[src/rtl/alu_op_sequencer.sv]
// -----------------------------------------------------------------------------
// alu_op_sequencer
//
// Issue side of the ALU interface. Each accepted request latches two operands,
// drives one one-hot ALU strobe for a fixed number of cycles, and then captures
// the ALU result (Chigh/Clow) into the Z registers. After the capture it pulses
// done for one cycle. MUL and DIV use LONG_LAT; every other legal opcode uses
// SHORT_LAT. An unmapped opcode never strobes the ALU. It completes right away
// with done and illegal both high.
//
// Ports
//   clock      : system clock, all state on the rising edge
//   clear      : synchronous active-high reset, priority over every other input
//   start      : request, sampled only while idle
//   opcode     : 5-bit CPU opcode, sampled with start
//   ra_data    : operand A, sampled with start
//   rb_data    : operand B, sampled with start
//   alu_chigh  : ALU high result
//   alu_clow   : ALU low result
//   alu_a      : latched operand A driven to the ALU
//   alu_b      : latched operand B driven to the ALU
//   op_sel     : one-hot ALU strobes, 13..0 =
//                IncPC,NOT,NEG,ROL,ROR,SHL,SHRA,SHR,OR,AND,DIV,MUL,SUB,ADD
//   z_high     : captured high result (updated only by MUL/DIV)
//   z_low      : captured low result
//   busy       : high in every state except IDLE
//   done       : one-cycle completion pulse
//   illegal    : high together with done when the opcode was unmapped
// -----------------------------------------------------------------------------
module alu_op_sequencer #(
  parameter int SHORT_LAT = 1,
  parameter int LONG_LAT  = 32
) (
  input  logic        clock,
  input  logic        clear,
  input  logic        start,
  input  logic [4:0]  opcode,
  input  logic [31:0] ra_data,
  input  logic [31:0] rb_data,
  input  logic [31:0] alu_chigh,
  input  logic [31:0] alu_clow,
  output logic [31:0] alu_a,
  output logic [31:0] alu_b,
  output logic [13:0] op_sel,
  output logic [31:0] z_high,
  output logic [31:0] z_low,
  output logic        busy,
  output logic        done,
  output logic        illegal
);

  // The counter is loaded with LAT-1 and counts down to zero. Its largest
  // value is therefore MAX_LAT-1.
  localparam int MAX_LAT = (SHORT_LAT > LONG_LAT) ? SHORT_LAT : LONG_LAT;
  localparam int CNT_W   = (MAX_LAT > 1) ? $clog2(MAX_LAT) : 1;

  localparam logic [CNT_W-1:0] SHORT_LOAD = CNT_W'(SHORT_LAT - 1);
  localparam logic [CNT_W-1:0] LONG_LOAD  = CNT_W'(LONG_LAT - 1);

  // FSM state encoding
  localparam logic [1:0] ST_IDLE = 2'd0;
  localparam logic [1:0] ST_EXEC = 2'd1;
  localparam logic [1:0] ST_DONE = 2'd2;

  // CPU opcode map
  localparam logic [4:0] OPC_ADD   = 5'b00011;
  localparam logic [4:0] OPC_SUB   = 5'b00100;
  localparam logic [4:0] OPC_SHR   = 5'b00101;
  localparam logic [4:0] OPC_SHRA  = 5'b00110;
  localparam logic [4:0] OPC_SHL   = 5'b00111;
  localparam logic [4:0] OPC_ROR   = 5'b01000;
  localparam logic [4:0] OPC_ROL   = 5'b01001;
  localparam logic [4:0] OPC_AND   = 5'b01010;
  localparam logic [4:0] OPC_OR    = 5'b01011;
  localparam logic [4:0] OPC_MUL   = 5'b01111;
  localparam logic [4:0] OPC_DIV   = 5'b10000;
  localparam logic [4:0] OPC_NEG   = 5'b10001;
  localparam logic [4:0] OPC_NOT   = 5'b10010;
  localparam logic [4:0] OPC_INCPC = 5'b11111;

  // Bit positions inside op_sel
  localparam int B_ADD   = 0;
  localparam int B_SUB   = 1;
  localparam int B_MUL   = 2;
  localparam int B_DIV   = 3;
  localparam int B_AND   = 4;
  localparam int B_OR    = 5;
  localparam int B_SHR   = 6;
  localparam int B_SHRA  = 7;
  localparam int B_SHL   = 8;
  localparam int B_ROR   = 9;
  localparam int B_ROL   = 10;
  localparam int B_NEG   = 11;
  localparam int B_NOT   = 12;
  localparam int B_INCPC = 13;

  logic [1:0]       state;
  logic [CNT_W-1:0] cnt;
  logic             illegal_q;
  logic [13:0]      decoded;
  logic             decoded_long;

  // Map an opcode to its one-hot strobe. An all-zero result marks the
  // opcode as unmapped.
  function automatic logic [13:0] decode_op(input logic [4:0] op);
    logic [13:0] sel;
    // NOTE: sel gets a default before the case, so every path assigns it.
    // Without this default, combinational use of the function would infer a latch.
    sel = '0;
    case (op)
      OPC_ADD:   sel[B_ADD]   = 1'b1;
      OPC_SUB:   sel[B_SUB]   = 1'b1;
      OPC_SHR:   sel[B_SHR]   = 1'b1;
      OPC_SHRA:  sel[B_SHRA]  = 1'b1;
      OPC_SHL:   sel[B_SHL]   = 1'b1;
      OPC_ROR:   sel[B_ROR]   = 1'b1;
      OPC_ROL:   sel[B_ROL]   = 1'b1;
      OPC_AND:   sel[B_AND]   = 1'b1;
      OPC_OR:    sel[B_OR]    = 1'b1;
      OPC_MUL:   sel[B_MUL]   = 1'b1;
      OPC_DIV:   sel[B_DIV]   = 1'b1;
      OPC_NEG:   sel[B_NEG]   = 1'b1;
      OPC_NOT:   sel[B_NOT]   = 1'b1;
      OPC_INCPC: sel[B_INCPC] = 1'b1;
      default:   sel          = '0;
    endcase
    return sel;
  endfunction

  always_comb begin
    decoded      = decode_op(opcode);
    decoded_long = decoded[B_MUL] | decoded[B_DIV];
  end

  // NOTE: all sequential state uses non-blocking assignments, so every
  // register samples pre-edge values. This keeps evaluation order irrelevant.
  always_ff @(posedge clock) begin
    if (clear) begin
      state     <= ST_IDLE;
      cnt       <= '0;
      alu_a     <= '0;
      alu_b     <= '0;
      op_sel    <= '0;
      z_high    <= '0;
      z_low     <= '0;
      illegal_q <= 1'b0;
    end else begin
      case (state)
        ST_IDLE: begin
          if (start) begin
            if (decoded != '0) begin
              alu_a  <= ra_data;
              alu_b  <= rb_data;
              op_sel <= decoded;
              cnt    <= decoded_long ? LONG_LOAD : SHORT_LOAD;
              state  <= ST_EXEC;
            end else begin
              // An unmapped opcode skips the ALU. The operands and the
              // Z registers keep their values.
              illegal_q <= 1'b1;
              state     <= ST_DONE;
            end
          end
        end

        ST_EXEC: begin
          if (cnt == '0) begin
            // This edge ends the last strobe cycle. Only MUL/DIV produce
            // a meaningful Chigh, so z_high is kept for every other op.
            z_low <= alu_clow;
            if (op_sel[B_MUL] | op_sel[B_DIV]) begin
              z_high <= alu_chigh;
            end
            op_sel <= '0;
            state  <= ST_DONE;
          end else begin
            cnt <= cnt - CNT_W'(1);
          end
        end

        ST_DONE: begin
          illegal_q <= 1'b0;
          state     <= ST_IDLE;
        end

        default: begin
          op_sel    <= '0;
          illegal_q <= 1'b0;
          state     <= ST_IDLE;
        end
      endcase
    end
  end

  // Status outputs are decoded from registered state, so they cannot glitch
  // on input changes.
  always_comb begin
    busy    = (state != ST_IDLE);
    done    = (state == ST_DONE);
    illegal = illegal_q;
  end

endmodule

[config.mk]
export PLATFORM = ihp-sg13g2
export DESIGN_NAME = alu_op_sequencer
export DESIGN_NICKNAME = d
export VERILOG_FILES = /design/src/rtl/alu_op_sequencer.sv
export SDC_FILE = /design/constraint.sdc
export NUM_CORES = 1
export LEC_CHECK = 0
export BUFFER_PORTS_ARGS = -buffer_cell sg13g2_buf_2
export CORE_MARGIN = 20
export CORE_UTILIZATION = 43
export CTS_BUF_LIST = sg13g2_buf_4 sg13g2_buf_8
export CTS_CLUSTER_SIZE = 7
export DETAILED_ROUTE_END_ITERATION = 10
export GPL_TIMING_DRIVEN = 0
export PLACE_DENSITY = 0.77
export REMOVE_ABC_BUFFERS = 1
export SKIP_CTS_REPAIR_TIMING = 1
export SLEW_MARGIN = 20
export SYNTH_ARGS = -nofsm -noshare
export SYNTH_HDL_FRONTEND = slang
export SYNTH_SLANG_ARGS = --single-unit
[constraint.sdc]
create_clock -name clock -period 1.4 [get_ports clock]
set_clock_uncertainty 0.05 [all_clocks]
set_input_delay 0.28 -clock clock [delete_from_list [all_inputs] [get_ports clock]]
set_output_delay 0.28 -clock clock [all_outputs]
set_load 0.01 [all_outputs]
Word-level counts from Yosys, hierarchy flattened
Index checks and enable logic that the tools add are counted.

word-level totals
  flip-flop bits (word level) = 150
  input port bits = 136
  word-level logic and storage cells = 76

cells by class
  add/sub/neg operators = 1
  eq/ne operators = 21
  multiplexer cells = 30
  bitwise operators = 4
  reduce and logical (&&, ||, !) cells = 12

operator list
  operator                                             count
  2-to-1 mux 14 bit                                    3
  one-hot mux 14 bit (3 select lines)                  1
  equality test 5 x 4 -> 1 bit, second input constant  5
  equality test 5 x 3 -> 1 bit, second input constant  4
  equality test 5 bit, second input constant           4
  2-to-1 mux 5 bit                                     4
  2-to-1 mux 1 bit                                     16
  nonzero test 14 bit                                  1
  != test 2 bit, second input constant                 5
  one-hot mux 5 bit (2 select lines)                   1
  AND reduction 3 bit                                  3
  AND reduction 4 bit                                  2
  2-to-1 mux 2 bit                                     3
  equality test 5 x 2 -> 1 bit, second input constant  1
  logical NOT 5 bit                                    1
  subtractor 5 x 1 -> 5 bit, second input constant     1
  one-hot mux 2 bit (2 select lines)                   1
  AND reduction 2 bit                                  2
  nonzero test 2 bit                                   2
  equality test 2 x 1 -> 1 bit, second input constant  1
  equality test 2 bit, second input constant           1
  logical NOT 2 bit                                    1
  inverter 1 bit                                       2
  bitwise OR 1 bit                                     2
  one-hot mux 1 bit (2 select lines)                   1

Longest topological paths before layout
Gate-level depths: netlist of the first run.

  depth after elaboration = 7
  mapped depth = 9

Worst setup path before layout of the first run
Ideal clock, no wire load.

  path kind = input-to-reg
  start point = input opcode[3]
  end point = register op_sel[4]
  data arrival time = 1.131 ns
  data required time = 1.228 ns
  slack = 0.097 ns
  stages = 9
  cells stage by stage = buf_4 > nand2b_1 > o21ai_1 > a221oi_1 > buf_2 > o21ai_1 > buf_4 > buf_8 > mux2_1

between the ends
  word-level cells in the longest chain between the ends = 5

RTL lines
  item                                                                                                line  source
  from (decl)                                                                                         37    input logic [4:0] opcode,
  equality test 5 x 2 -> 1 bit, or another cell as far along                                          110   case (op)
  2-to-1 mux 1 bit                                                                                    110
  nonzero test 14 bit / 2-to-1 mux 14 bit (equally long branches)                                     151   if (decoded != '0) begin
  != test 2 bit (no source line) / 2-to-1 mux 14 bit (equally long branches)                          n/a
  AND reduction 4 bit (no source line) / one-hot mux 14 bit (3 select lines) (equally long branches)  n/a
  to (signal assigned)                                                                                154   op_sel <= decoded;
  to (decl)                                                                                           44    output logic [13:0] op_sel,

Parallel ways exist; a longest one is shown, timed or not. The select of a mux whose other input is x is not followed.
A chain may end at the register's enable or synchronous reset.

Worst setup path after layout of the first run
  start point = input opcode[0]
  end point = register op_sel[13]

The elaborated chain is that of the path after synthesis.

==> results.sh, run 1 <==
export IMPL_slowest_stage="mux2_1"
export IMPL_worst_slew_margin_rel_pct=89.2
export IMPL_root_buffer="buf_8"
export IMPL_setup_ws_ps=6.13
export IMPL_status="finished, violations left"
export IMPL_n_fill_cell=1563
export IMPL_yosys_area_top_type="dfrbpq_1"
export IMPL_rows=45
export IMPL_vias=6698
export IMPL_drtPass1Iterations=4
export IMPL_drv_fanout=1
export IMPL_cts_max_level=5
export IMPL_yosys_top_cells_count="150 x dfrbpq_1, 138 x nand2_1, 137 x a21oi_1"
export IMPL_max_cap_viol_count=0
export IMPL_ys_warn_count=1
export IMPL_synth_seq_cells=150
export IMPL_cp_num_buf_inv=6
export IMPL_cp_common_cell="buf_2"
export IMPL_die_w_um=213
export IMPL_routed_wl_um=34200
export IMPL_hold_path_class="in2reg"
export IMPL_crit_fanout=8
export IMPL_worstSetupEndpointType="flop"
export IMPL_die_area_mm2=0.0453
export IMPL_nWellTaps=0
export IMPL_die_h_um=213
export IMPL_grt_max_degree=17
export IMPL_via_per_inst=5.28
export IMPL_clkSinkCount=150
export IMPL_fin_crit_sh_pct=99.6
export IMPL_p_leak_nw=808
export IMPL_crit_family="buffers and inverters"
export IMPL_core_area_mm2=0.0293
export IMPL_finalSetupViolCount=0
export IMPL_route_detailed_drc=0
export IMPL_initial_core_util_pct=43.8
export IMPL_gp_congestion=0.611
export IMPL_p_total_mw=11.1
export IMPL_antennaDiodeCount=0
export IMPL_netlist_area_mm2=0.0128
export IMPL_hold_depth=3
export IMPL_dpl_cell_area_mm2=0.0164
export IMPL_synth_most_common_cell="dfrbpq_1"
export IMPL_required_ps=1530
export IMPL_crit_path_start_kind="primary input"
export IMPL_power_density_mw_per_mm2=613
export IMPL_synth_area_top_cells="dfrbpq_1 57%, a21oi_1 9.7%, nand2_1 7.8%, nand3b_1 6.5%, o21ai_1 5.4%"
export IMPL_antenna_found_initial=0
export IMPL_min_period_ps=1390
export IMPL_cts_buffer_depth=3
export IMPL_worstSkewPairLatency_ps=300
export IMPL_cp_num_cells=11
export IMPL_drtIter0Drc=288
export IMPL_multi_input_area_mm2=0.00476
export IMPL_max_freq_mhz=717
export IMPL_grt_usage_pct=9.73
export IMPL_critPathMaxStageDelay_ps=170
export IMPL_synth_distinct_cells=29
export IMPL_syn_to_final_growth_pct=41.0
export IMPL_drtAntennaViolNets=0
export IMPL_place_hpwl_um=27100
export IMPL_syn_avg_cell_area_um2=17.4
export IMPL_p_comb_share_pct=9.4
export IMPL_cts_tree="done"
export IMPL_grt_pass1_wl_um=49700
export IMPL_switching_power_mw=2.03
export IMPL_clk_pin_slew_ps=30
export IMPL_worstPathArrival_ps=1520
export IMPL_worst_pin_slew_ps=272
export IMPL_cts_buffers_inserted=49
export IMPL_p_int_mw=9.07
export IMPL_layout_drive_gt1_share_pct=31.6
export IMPL_rr_worst_depth=9
export IMPL_regArea_mm2=0.00736
export IMPL_maxSlewViolCount=0
export IMPL_place_worst_setup_slack_ps=-800
export IMPL_crit_type="in2reg"
export IMPL_violations="fanout limit"
export IMPL_grt_pass1_vias=6868
export IMPL_design_area_mm2=0.0181
export IMPL_nets=1396
export IMPL_hold_viol_final=0
export IMPL_swShare_pct=18.3
export IMPL_synthCells=737
export IMPL_pwr_share_seq_pct=54.8
export IMPL_power_frac_clock_pct=35.8
export IMPL_pin_count=281
export IMPL_synth_top_area_share_pct=57.2
export IMPL_portBuffers=280
export IMPL_crit_path_cell_trace="buf_2, and2_2, o21ai_1, a221oi_1, buf_2, buf_4, buf_2, o21ai_1, buf_4, buf_2, mux2_1"
export IMPL_peakVddDrop_uv=8880
export IMPL_grt_overflow=0
export IMPL_synth_ff_type="dfrbpq_1"
export IMPL_wl_per_cell_um=27.0
export IMPL_ys_seq_area_share_pct=57.2
## final cells by class
| class | count | area share [%] |
|---|---|---|
| Sequential cell | 150 | 40.6 |
| Multi-Input combinational cell | 504 | 26.3 |
| Timing Repair Buffer | 394 | 20.1 |
| Clock buffer | 49 | 6.38 |
| Tie cell | 150 | 6.01 |
| Inverter | 11 | 0.330 |
| Clock inverter | 10 | 0.300 |
## per-layer routing
metal   GRT usage (%)  vias to the layer above  routed length [µm]
Metal4         0.0296                        0                 496
Metal2           22.2                     3070               16700
Metal3           17.1                       97               17000
Metal5         0.0540                        -                   0
Metal1              -                     3531                   -
## state kept, by name, indices dropped and copies added (netlist names)
name / flops
alu_a: 32
alu_b: 32
cnt: 5
illegal: 1
op_sel: 14
state: 2
z_high: 32
z_low: 32
## layout by cell type (no fill, tap or decap)
| master | netlist | routed |
|---|---|---|
| nand2_1 | 138 | 133 |
| nor3_1 | 3 | 3 |
| a221oi_1 | 1 | 1 |
| inv_1 | 11 | 21 |
| nor2_2 | 2 | 2 |
| and3_1 | 3 | 2 |
| nor2b_1 | 14 | 14 |
| buf_2 | 23 | 309 |
| o21ai_1 | 77 | 77 |
| dfrbpq_2 | 0 | 4 |
| and4_1 | 1 | 1 |
| buf_1 | 33 | 64 |
| or2_1 | 1 | 1 |
| nand4_1 | 1 | 1 |
| nor4_2 | 1 | 1 |
| dfrbpq_1 | 150 | 146 |
| and2_2 | 0 | 1 |
| nor4_1 | 2 | 2 |
| nand2b_2 | 0 | 1 |
| a21oi_1 | 137 | 131 |
| or3_1 | 1 | 1 |
| nand2_2 | 0 | 5 |
| buf_4 | 8 | 13 |
| tiehi | 1 | 150 |
| nor2b_2 | 1 | 1 |
| and2_1 | 4 | 3 |
| a22oi_1 | 3 | 3 |
| buf_8 | 7 | 57 |
| a21oi_2 | 0 | 6 |
| nand2b_1 | 6 | 5 |
| nand3b_1 | 66 | 66 |
| and3_2 | 0 | 1 |
| mux2_1 | 14 | 14 |
| nor2_1 | 22 | 22 |
| nand3_1 | 6 | 6 |
## worst register-to-register path, stage delays in order (launching register included)
cell and delay (ps):
dfrbpq_2 200, nor4_2 190, nand3_1 120, buf_4 110, buf_8 80, nor2_2 120
buf_8 120, buf_8 80, nand2_1 60, a21oi_1 80
## cell families after synthesis
logic type / Yosys count / share of synthesized area (%)
compound gates: 218 / 15.5
buf+inv: 82 / 6.14
flops: 150 / 57.2
mux: 14 / 1.98
other cells: 1 / 0.0565
simple gates: 272 / 19.2
## stage by stage
step	instances	hold slack, ps	setup TNS, ps	util (%)
3_5_place_dp	1192	238	-52100	56.1
3_3_place_gp	1095	235	-572320	53.7
2_1_floorplan	815	246	-331730	-
6_report	1268	98.9	0	61.8
4_1_cts	1251	79.8	-27030	60.2
5_1_grt	1268	79.6	-221	61.8
## power by group through the flow
stage                     Sequential, mW  Clock [mW]  Combinational (mW)
after CTS                           6.08        3.99               0.962
after global placement              6.12           0                1.12
final                               6.08        3.98                1.05
after floorplan                     6.15           0               0.587
after global routing                6.09        4.20                1.14
after detailed placement            6.13           0               0.957
## worst paths after layout
check	from	to	slack, ps
max reg2reg	cnt[2]	z_high[27]	60
min reg2reg	z_low[15]	z_low[15]	250
min	alu_chigh[13]	z_high[13]	100
max	opcode[0]	op_sel[13]	6
(Power assumes the default switching activity.)
==> run 2, diff against run 1 <==
--- a/config.mk
+++ b/config.mk
@@ -7,4 +7,5 @@
 export LEC_CHECK = 0
 export BUFFER_PORTS_ARGS = -buffer_cell sg13g2_buf_2
+export CORE_ASPECT_RATIO = 1.4
 export CORE_MARGIN = 20
 export CORE_UTILIZATION = 43
==> constraint.sdc (replaced) <==
create_clock -name clock -period 1.4 [get_ports clock]
set_clock_uncertainty 0.05 [all_clocks]
set_input_delay 0.07 -clock clock [delete_from_list [all_inputs] [get_ports clock]]
set_output_delay 0.07 -clock clock [all_outputs]
set_load 0.01 [all_outputs]
==> run 2 against run 1 <==
- the flow still finishes with violations (fanout limit)
- non-clock buffer count grew 123
- combinational power grew 20%
- critical path type is now reg2reg
- highest routed layer unchanged
- sequential share of layout area fell by 3.8 points
- global-route usage fell by 0.38 points
==> results.sh, run 2 (synthesized netlist as in run 1, its figures left out) <==
export IMPL_gp_congestion=0.571
export IMPL_hold_path_class="in2reg"
export IMPL_route_detailed_drc=0
export IMPL_clkSinkCount=150
export IMPL_cts_max_level=5
export IMPL_grt_pass1_wl_um=48200
export IMPL_switching_power_mw=2.09
export IMPL_holdWs_ps=39.8
export IMPL_critPathMaxStageDelay_ps=220
export IMPL_final_common_cell="buf_2"
export IMPL_layout_drive_gt1_share_pct=26.5
export IMPL_peakVddDrop_uv=21300
export IMPL_dpl_cell_count=1196
export IMPL_cp_num_buf_inv=4
export IMPL_dpl_cell_area_mm2=0.0165
export IMPL_crit_path_cell_trace="nor2b_2, nand3_1, buf_4, buf_8, nor2_2, buf_8, buf_2, nand2_1, a21oi_1"
export IMPL_grt_pass1_vias=6784
export IMPL_drtPass1Iterations=5
export IMPL_crit_path_start_kind="flop"
export IMPL_wl_metal3_um=16400
export IMPL_layout_common_cells="299 x buf_2, 150 x tiehi, 146 x dfrbpq_1"
export IMPL_root_buffer="buf_8"
export IMPL_cts_buffer_depth=3
export IMPL_hold_viol_final=0
export IMPL_p_comb_share_pct=11.1
export IMPL_required_ps=1510
export IMPL_via_per_inst=5.45
export IMPL_core_area_mm2=0.0292
export IMPL_place_hpwl_um=26000
export IMPL_worstSkewPairLatency_ps=300
export IMPL_worst_pin_slew_ps=275
export IMPL_drtAntennaViolNets=0
export IMPL_swShare_pct=18.4
export IMPL_p_total_mw=11.3
export IMPL_grt_usage_pct=9.35
export IMPL_cts_buffers_inserted=49
export IMPL_nets=1519
export IMPL_max_freq_mhz=741
export IMPL_pwr_share_seq_pct=53.7
export IMPL_drtIter0Drc=593
export IMPL_cp_common_cell="buf_8"
export IMPL_pin_count=281
export IMPL_vias=7586
export IMPL_wl_metal4_um=1490
export IMPL_finalCoreUtilization_pct=68.5
export IMPL_worst_slew_margin_rel_pct=89.0
export IMPL_grt_overflow=0
export IMPL_initial_core_util_pct=44.0
export IMPL_layoutNonFillerInstCount=1391
export IMPL_design_area_mm2=0.0200
export IMPL_status="finished, violations left"
export IMPL_antenna_found_initial=0
export IMPL_crit_fanout=8
export IMPL_drv_fanout=1
export IMPL_wl_per_cell_um=27.6
export IMPL_setup_ws_ps=50.8
export IMPL_worstSetupEndpointType="flop"
export IMPL_slowest_stage="dfrbpq_2"
export IMPL_die_area_mm2=0.0455
export IMPL_die_w_um=186
export IMPL_p_leak_nw=755
export IMPL_maxSlewViolCount=0
export IMPL_syn_to_final_growth_pct=55.8
export IMPL_antennaDiodeCount=0
export IMPL_p_int_mw=9.24
export IMPL_finalSetupTns_ps=0
export IMPL_crit_family="simple AND/OR/NAND/NOR gates"
export IMPL_rows=53
export IMPL_nWellTaps=0
export IMPL_die_h_um=245
export IMPL_portBuffers=280
export IMPL_finalSetupViolCount=0
export IMPL_route_layer_metal2_wl_um=20500
export IMPL_power_frac_clock_pct=35.2
export IMPL_min_period_ps=1350
export IMPL_clk_pin_slew_ps=30
export IMPL_crit_type="reg2reg"
export IMPL_place_worst_setup_slack_ps=-344
export IMPL_cts_tree="done"
export IMPL_worstPathArrival_ps=1450
export IMPL_violations="fanout limit"
export IMPL_routed_wl_um=38300
export IMPL_power_density_mw_per_mm2=566
export IMPL_fin_crit_sh_pct=96.4
export IMPL_max_cap_viol_count=0
export IMPL_grt_max_degree=17
run 2: worst paths after layout:
check	from	to	slack (ps)	cells past startpoint
max	state[0]	z_high[13]	50	9
min	opcode[2]	op_sel[13]	40	4
max reg2reg	state[0]	z_high[13]	50	9
min reg2reg	z_low[15]	z_low[15]	250	2
run 2: power by group through the flow:
stage,sequential [mW],clock (mW),combinational [mW]
2_1_floorplan,6.15,0,0.587
3_5_place_dp,6.13,0,0.957
5_1_grt,6.09,4.22,1.36
6_report,6.08,3.99,1.26
3_3_place_gp,6.12,0,1.12
4_1_cts,6.08,4.03,0.960
run 2: cell type report:
class | count | area [µm²]
clock inverters | 10 | 54.4
repair buffers | 517 | 5600
multi-input cells | 504 | 4700
flip-flops and latches | 150 | 7360
fillers | 1285 | 9220
tie cells | 150 | 1090
inverters | 11 | 59.9
clock buffers | 49 | 1160
run 2: worst min-delay path, cell delays in order:
cell	delay, ps
buf_2	70
nand2_1	50
nor4_1	50
mux2_1	110
run 2: per-layer routing:
layer / global-route usage (%) / vias up / share of wire (%)
Metal1: - / 3787 / -
Metal4: 0 / 0 / 3.9
Metal5: 0 / - / 0
Metal2: 23.4 / 3562 / 53
Metal3: 14.9 / 237 / 43
==> run 3, diff against run 2 <==
Settings changed: CAP_MARGIN set to 20, REMOVE_ABC_BUFFERS 1 to unset.
==> run 3 against run 2 <==
- the run still ends with fanout limit unresolved
- critical endpoint is now z_high[7]
- worst setup slack got worse by 25 ps
- global-route usage rose by 0.48 points
- critical path depth fell by 1
- largest cell class unchanged
- clock power barely moved
==> results.sh, run 3 (synthesized netlist as in run 1, its figures left out) <==
export IMPL_status="finished, violations left"
export IMPL_violations="fanout limit"
export IMPL_wl_metal3_um=16800
export IMPL_antenna_found_initial=0
export IMPL_nWellTaps=0
export IMPL_max_cap_viol_count=0
export IMPL_finalSetupViolCount=0
export IMPL_multi_input_area_mm2=0.00471
export IMPL_crit_path_start_kind="flop"
export IMPL_power_density_mw_per_mm2=562
export IMPL_drtPass1Iterations=5
export IMPL_pin_count=281
export IMPL_drtAntennaViolNets=0
export IMPL_root_buffer="buf_8"
export IMPL_peakVddDrop_uv=6630
export IMPL_die_w_um=186
export IMPL_grt_pass1_wl_um=49900
export IMPL_hold_path_class="in2reg"
export IMPL_cts_tree="done"
export IMPL_rows=53
export IMPL_p_leak_nw=734
export IMPL_gp_congestion=0.589
export IMPL_die_h_um=245
export IMPL_routed_wl_um=41100
export IMPL_grt_pass1_vias=6789
export IMPL_finalCoreUtilization_pct=69.6
export IMPL_route_detailed_drc=0
export IMPL_worstPathArrival_ps=1490
export IMPL_worstSetupEndpointType="flop"
export IMPL_drtIter0Drc=595
export IMPL_grt_usage_pct=9.83
export IMPL_drv_fanout=1
export IMPL_vias=7859
export IMPL_worstSkewPairLatency_ps=300
export IMPL_hold_viol_final=0
export IMPL_cts_buffers_inserted=49
export IMPL_layout_common_cells="304 x buf_2, 150 x tiehi, 148 x dfrbpq_1"
export IMPL_final_common_cell="buf_2"
export IMPL_design_area_mm2=0.0204
export IMPL_min_period_ps=1370
export IMPL_worst_pin_slew_ps=249
export IMPL_clkSinkCount=150
export IMPL_fin_crit_sh_pct=98.1
export IMPL_via_per_inst=5.55
export IMPL_wl_metal4_um=2420
export IMPL_maxSlewViolCount=0
export IMPL_antennaDiodeCount=0
export IMPL_nets=1545
export IMPL_wl_per_cell_um=29.0
export IMPL_regArea_mm2=0.00735
export IMPL_n_fill_cell=1284
export IMPL_core_area_mm2=0.0292
export IMPL_grt_overflow=0
export IMPL_place_worst_setup_slack_ps=-333
export IMPL_cts_buffer_depth=3
export IMPL_dpl_cell_area_mm2=0.0169
export IMPL_place_hpwl_um=27700
export IMPL_max_freq_mhz=728
export IMPL_crit_fanout=8
export IMPL_die_area_mm2=0.0455
export IMPL_finalSetupTns_ps=0
export IMPL_layout_drive_gt1_share_pct=27.2
export IMPL_crit_type="reg2reg"
export IMPL_cts_max_level=5
export IMPL_clk_pin_slew_ps=30
export IMPL_syn_to_final_growth_pct=58.4
export IMPL_required_ps=1510
export IMPL_portBuffers=277
export IMPL_route_layer_metal2_wl_um=21800
export IMPL_setup_ws_ps=26.0
export IMPL_initial_core_util_pct=44.0
export IMPL_holdWs_ps=38.5
export IMPL_grt_max_degree=17
export IMPL_rsz0062_at_grt="yes"
export IMPL_worst_slew_margin_rel_pct=90.1
[run 3: cell count changes in the layout (fill, tap and decap cells not counted)]
cell	previous run	this run
buf_4	7	18
dfrbpq_1	146	148
and3_1	2	3
a21oi_1	137	136
buf_2	299	304
buf_1	77	83
buf_8	54	57
and3_2	1	0
dlygate4sd3_1	129	130
dfrbpq_2	4	2
a21oi_2	0	1
[run 3: cell type report]
| class | instances | share of cell area [%] |
|---|---|---|
| Buffer | 71 | 3.69 |
| Clock buffer | 49 | 5.68 |
| Clock inverter | 10 | 0.267 |
| Inverter | 11 | 0.294 |
| Multi-Input combinational cell | 504 | 23.1 |
| Sequential cell | 150 | 36.1 |
| Tie cell | 150 | 5.35 |
| Timing Repair Buffer | 472 | 25.5 |
[run 3: layer usage]
layer   vias to the layer above  global-route usage [%]  share of wire, %
Metal3                      351                    15.1                41
Metal1                     3834                       -                 -
Metal5                        -                       0             0.073
Metal2                     3672                    25.3                53
Metal4                        2                       0               5.9
[run 3: stage by stage]
| stage | instances | total power, mW |
|---|---|---|
| 2_1_floorplan | 886 | 6.69 |
| 3_3_place_gp | 1163 | 7.09 |
| 3_5_place_dp | 1222 | 7.17 |
| 4_1_cts | 1281 | 11.2 |
| 5_1_grt | 1417 | 11.8 |
| 6_report | 1417 | 11.4 |
[run 3: path summary, 6_finish.rpt]
kind,from,slack [ps],depth (start not counted),to
max,cnt[4],30,8,z_high[7]
max reg2reg,cnt[4],30,8,z_high[7]
min reg2reg,z_high[27],250,2,z_high[27]
min,opcode[3],40,4,op_sel[13]
[run 3: power by group]
part           internal [mW]  total, mW  switching, mW
clock network           2.58       4.01           1.43
registers               6.02       6.08         0.0583
logic                  0.684       1.35          0.666
[run 3: critical path, cell delays in order (launching register included)]
cell	delay, ps
dfrbpq_2	190
nor4_2	200
nand3_1	120
buf_4	110
nor2_2	140
buf_8	120
buf_4	110
nand2_1	90
a21oi_1	100
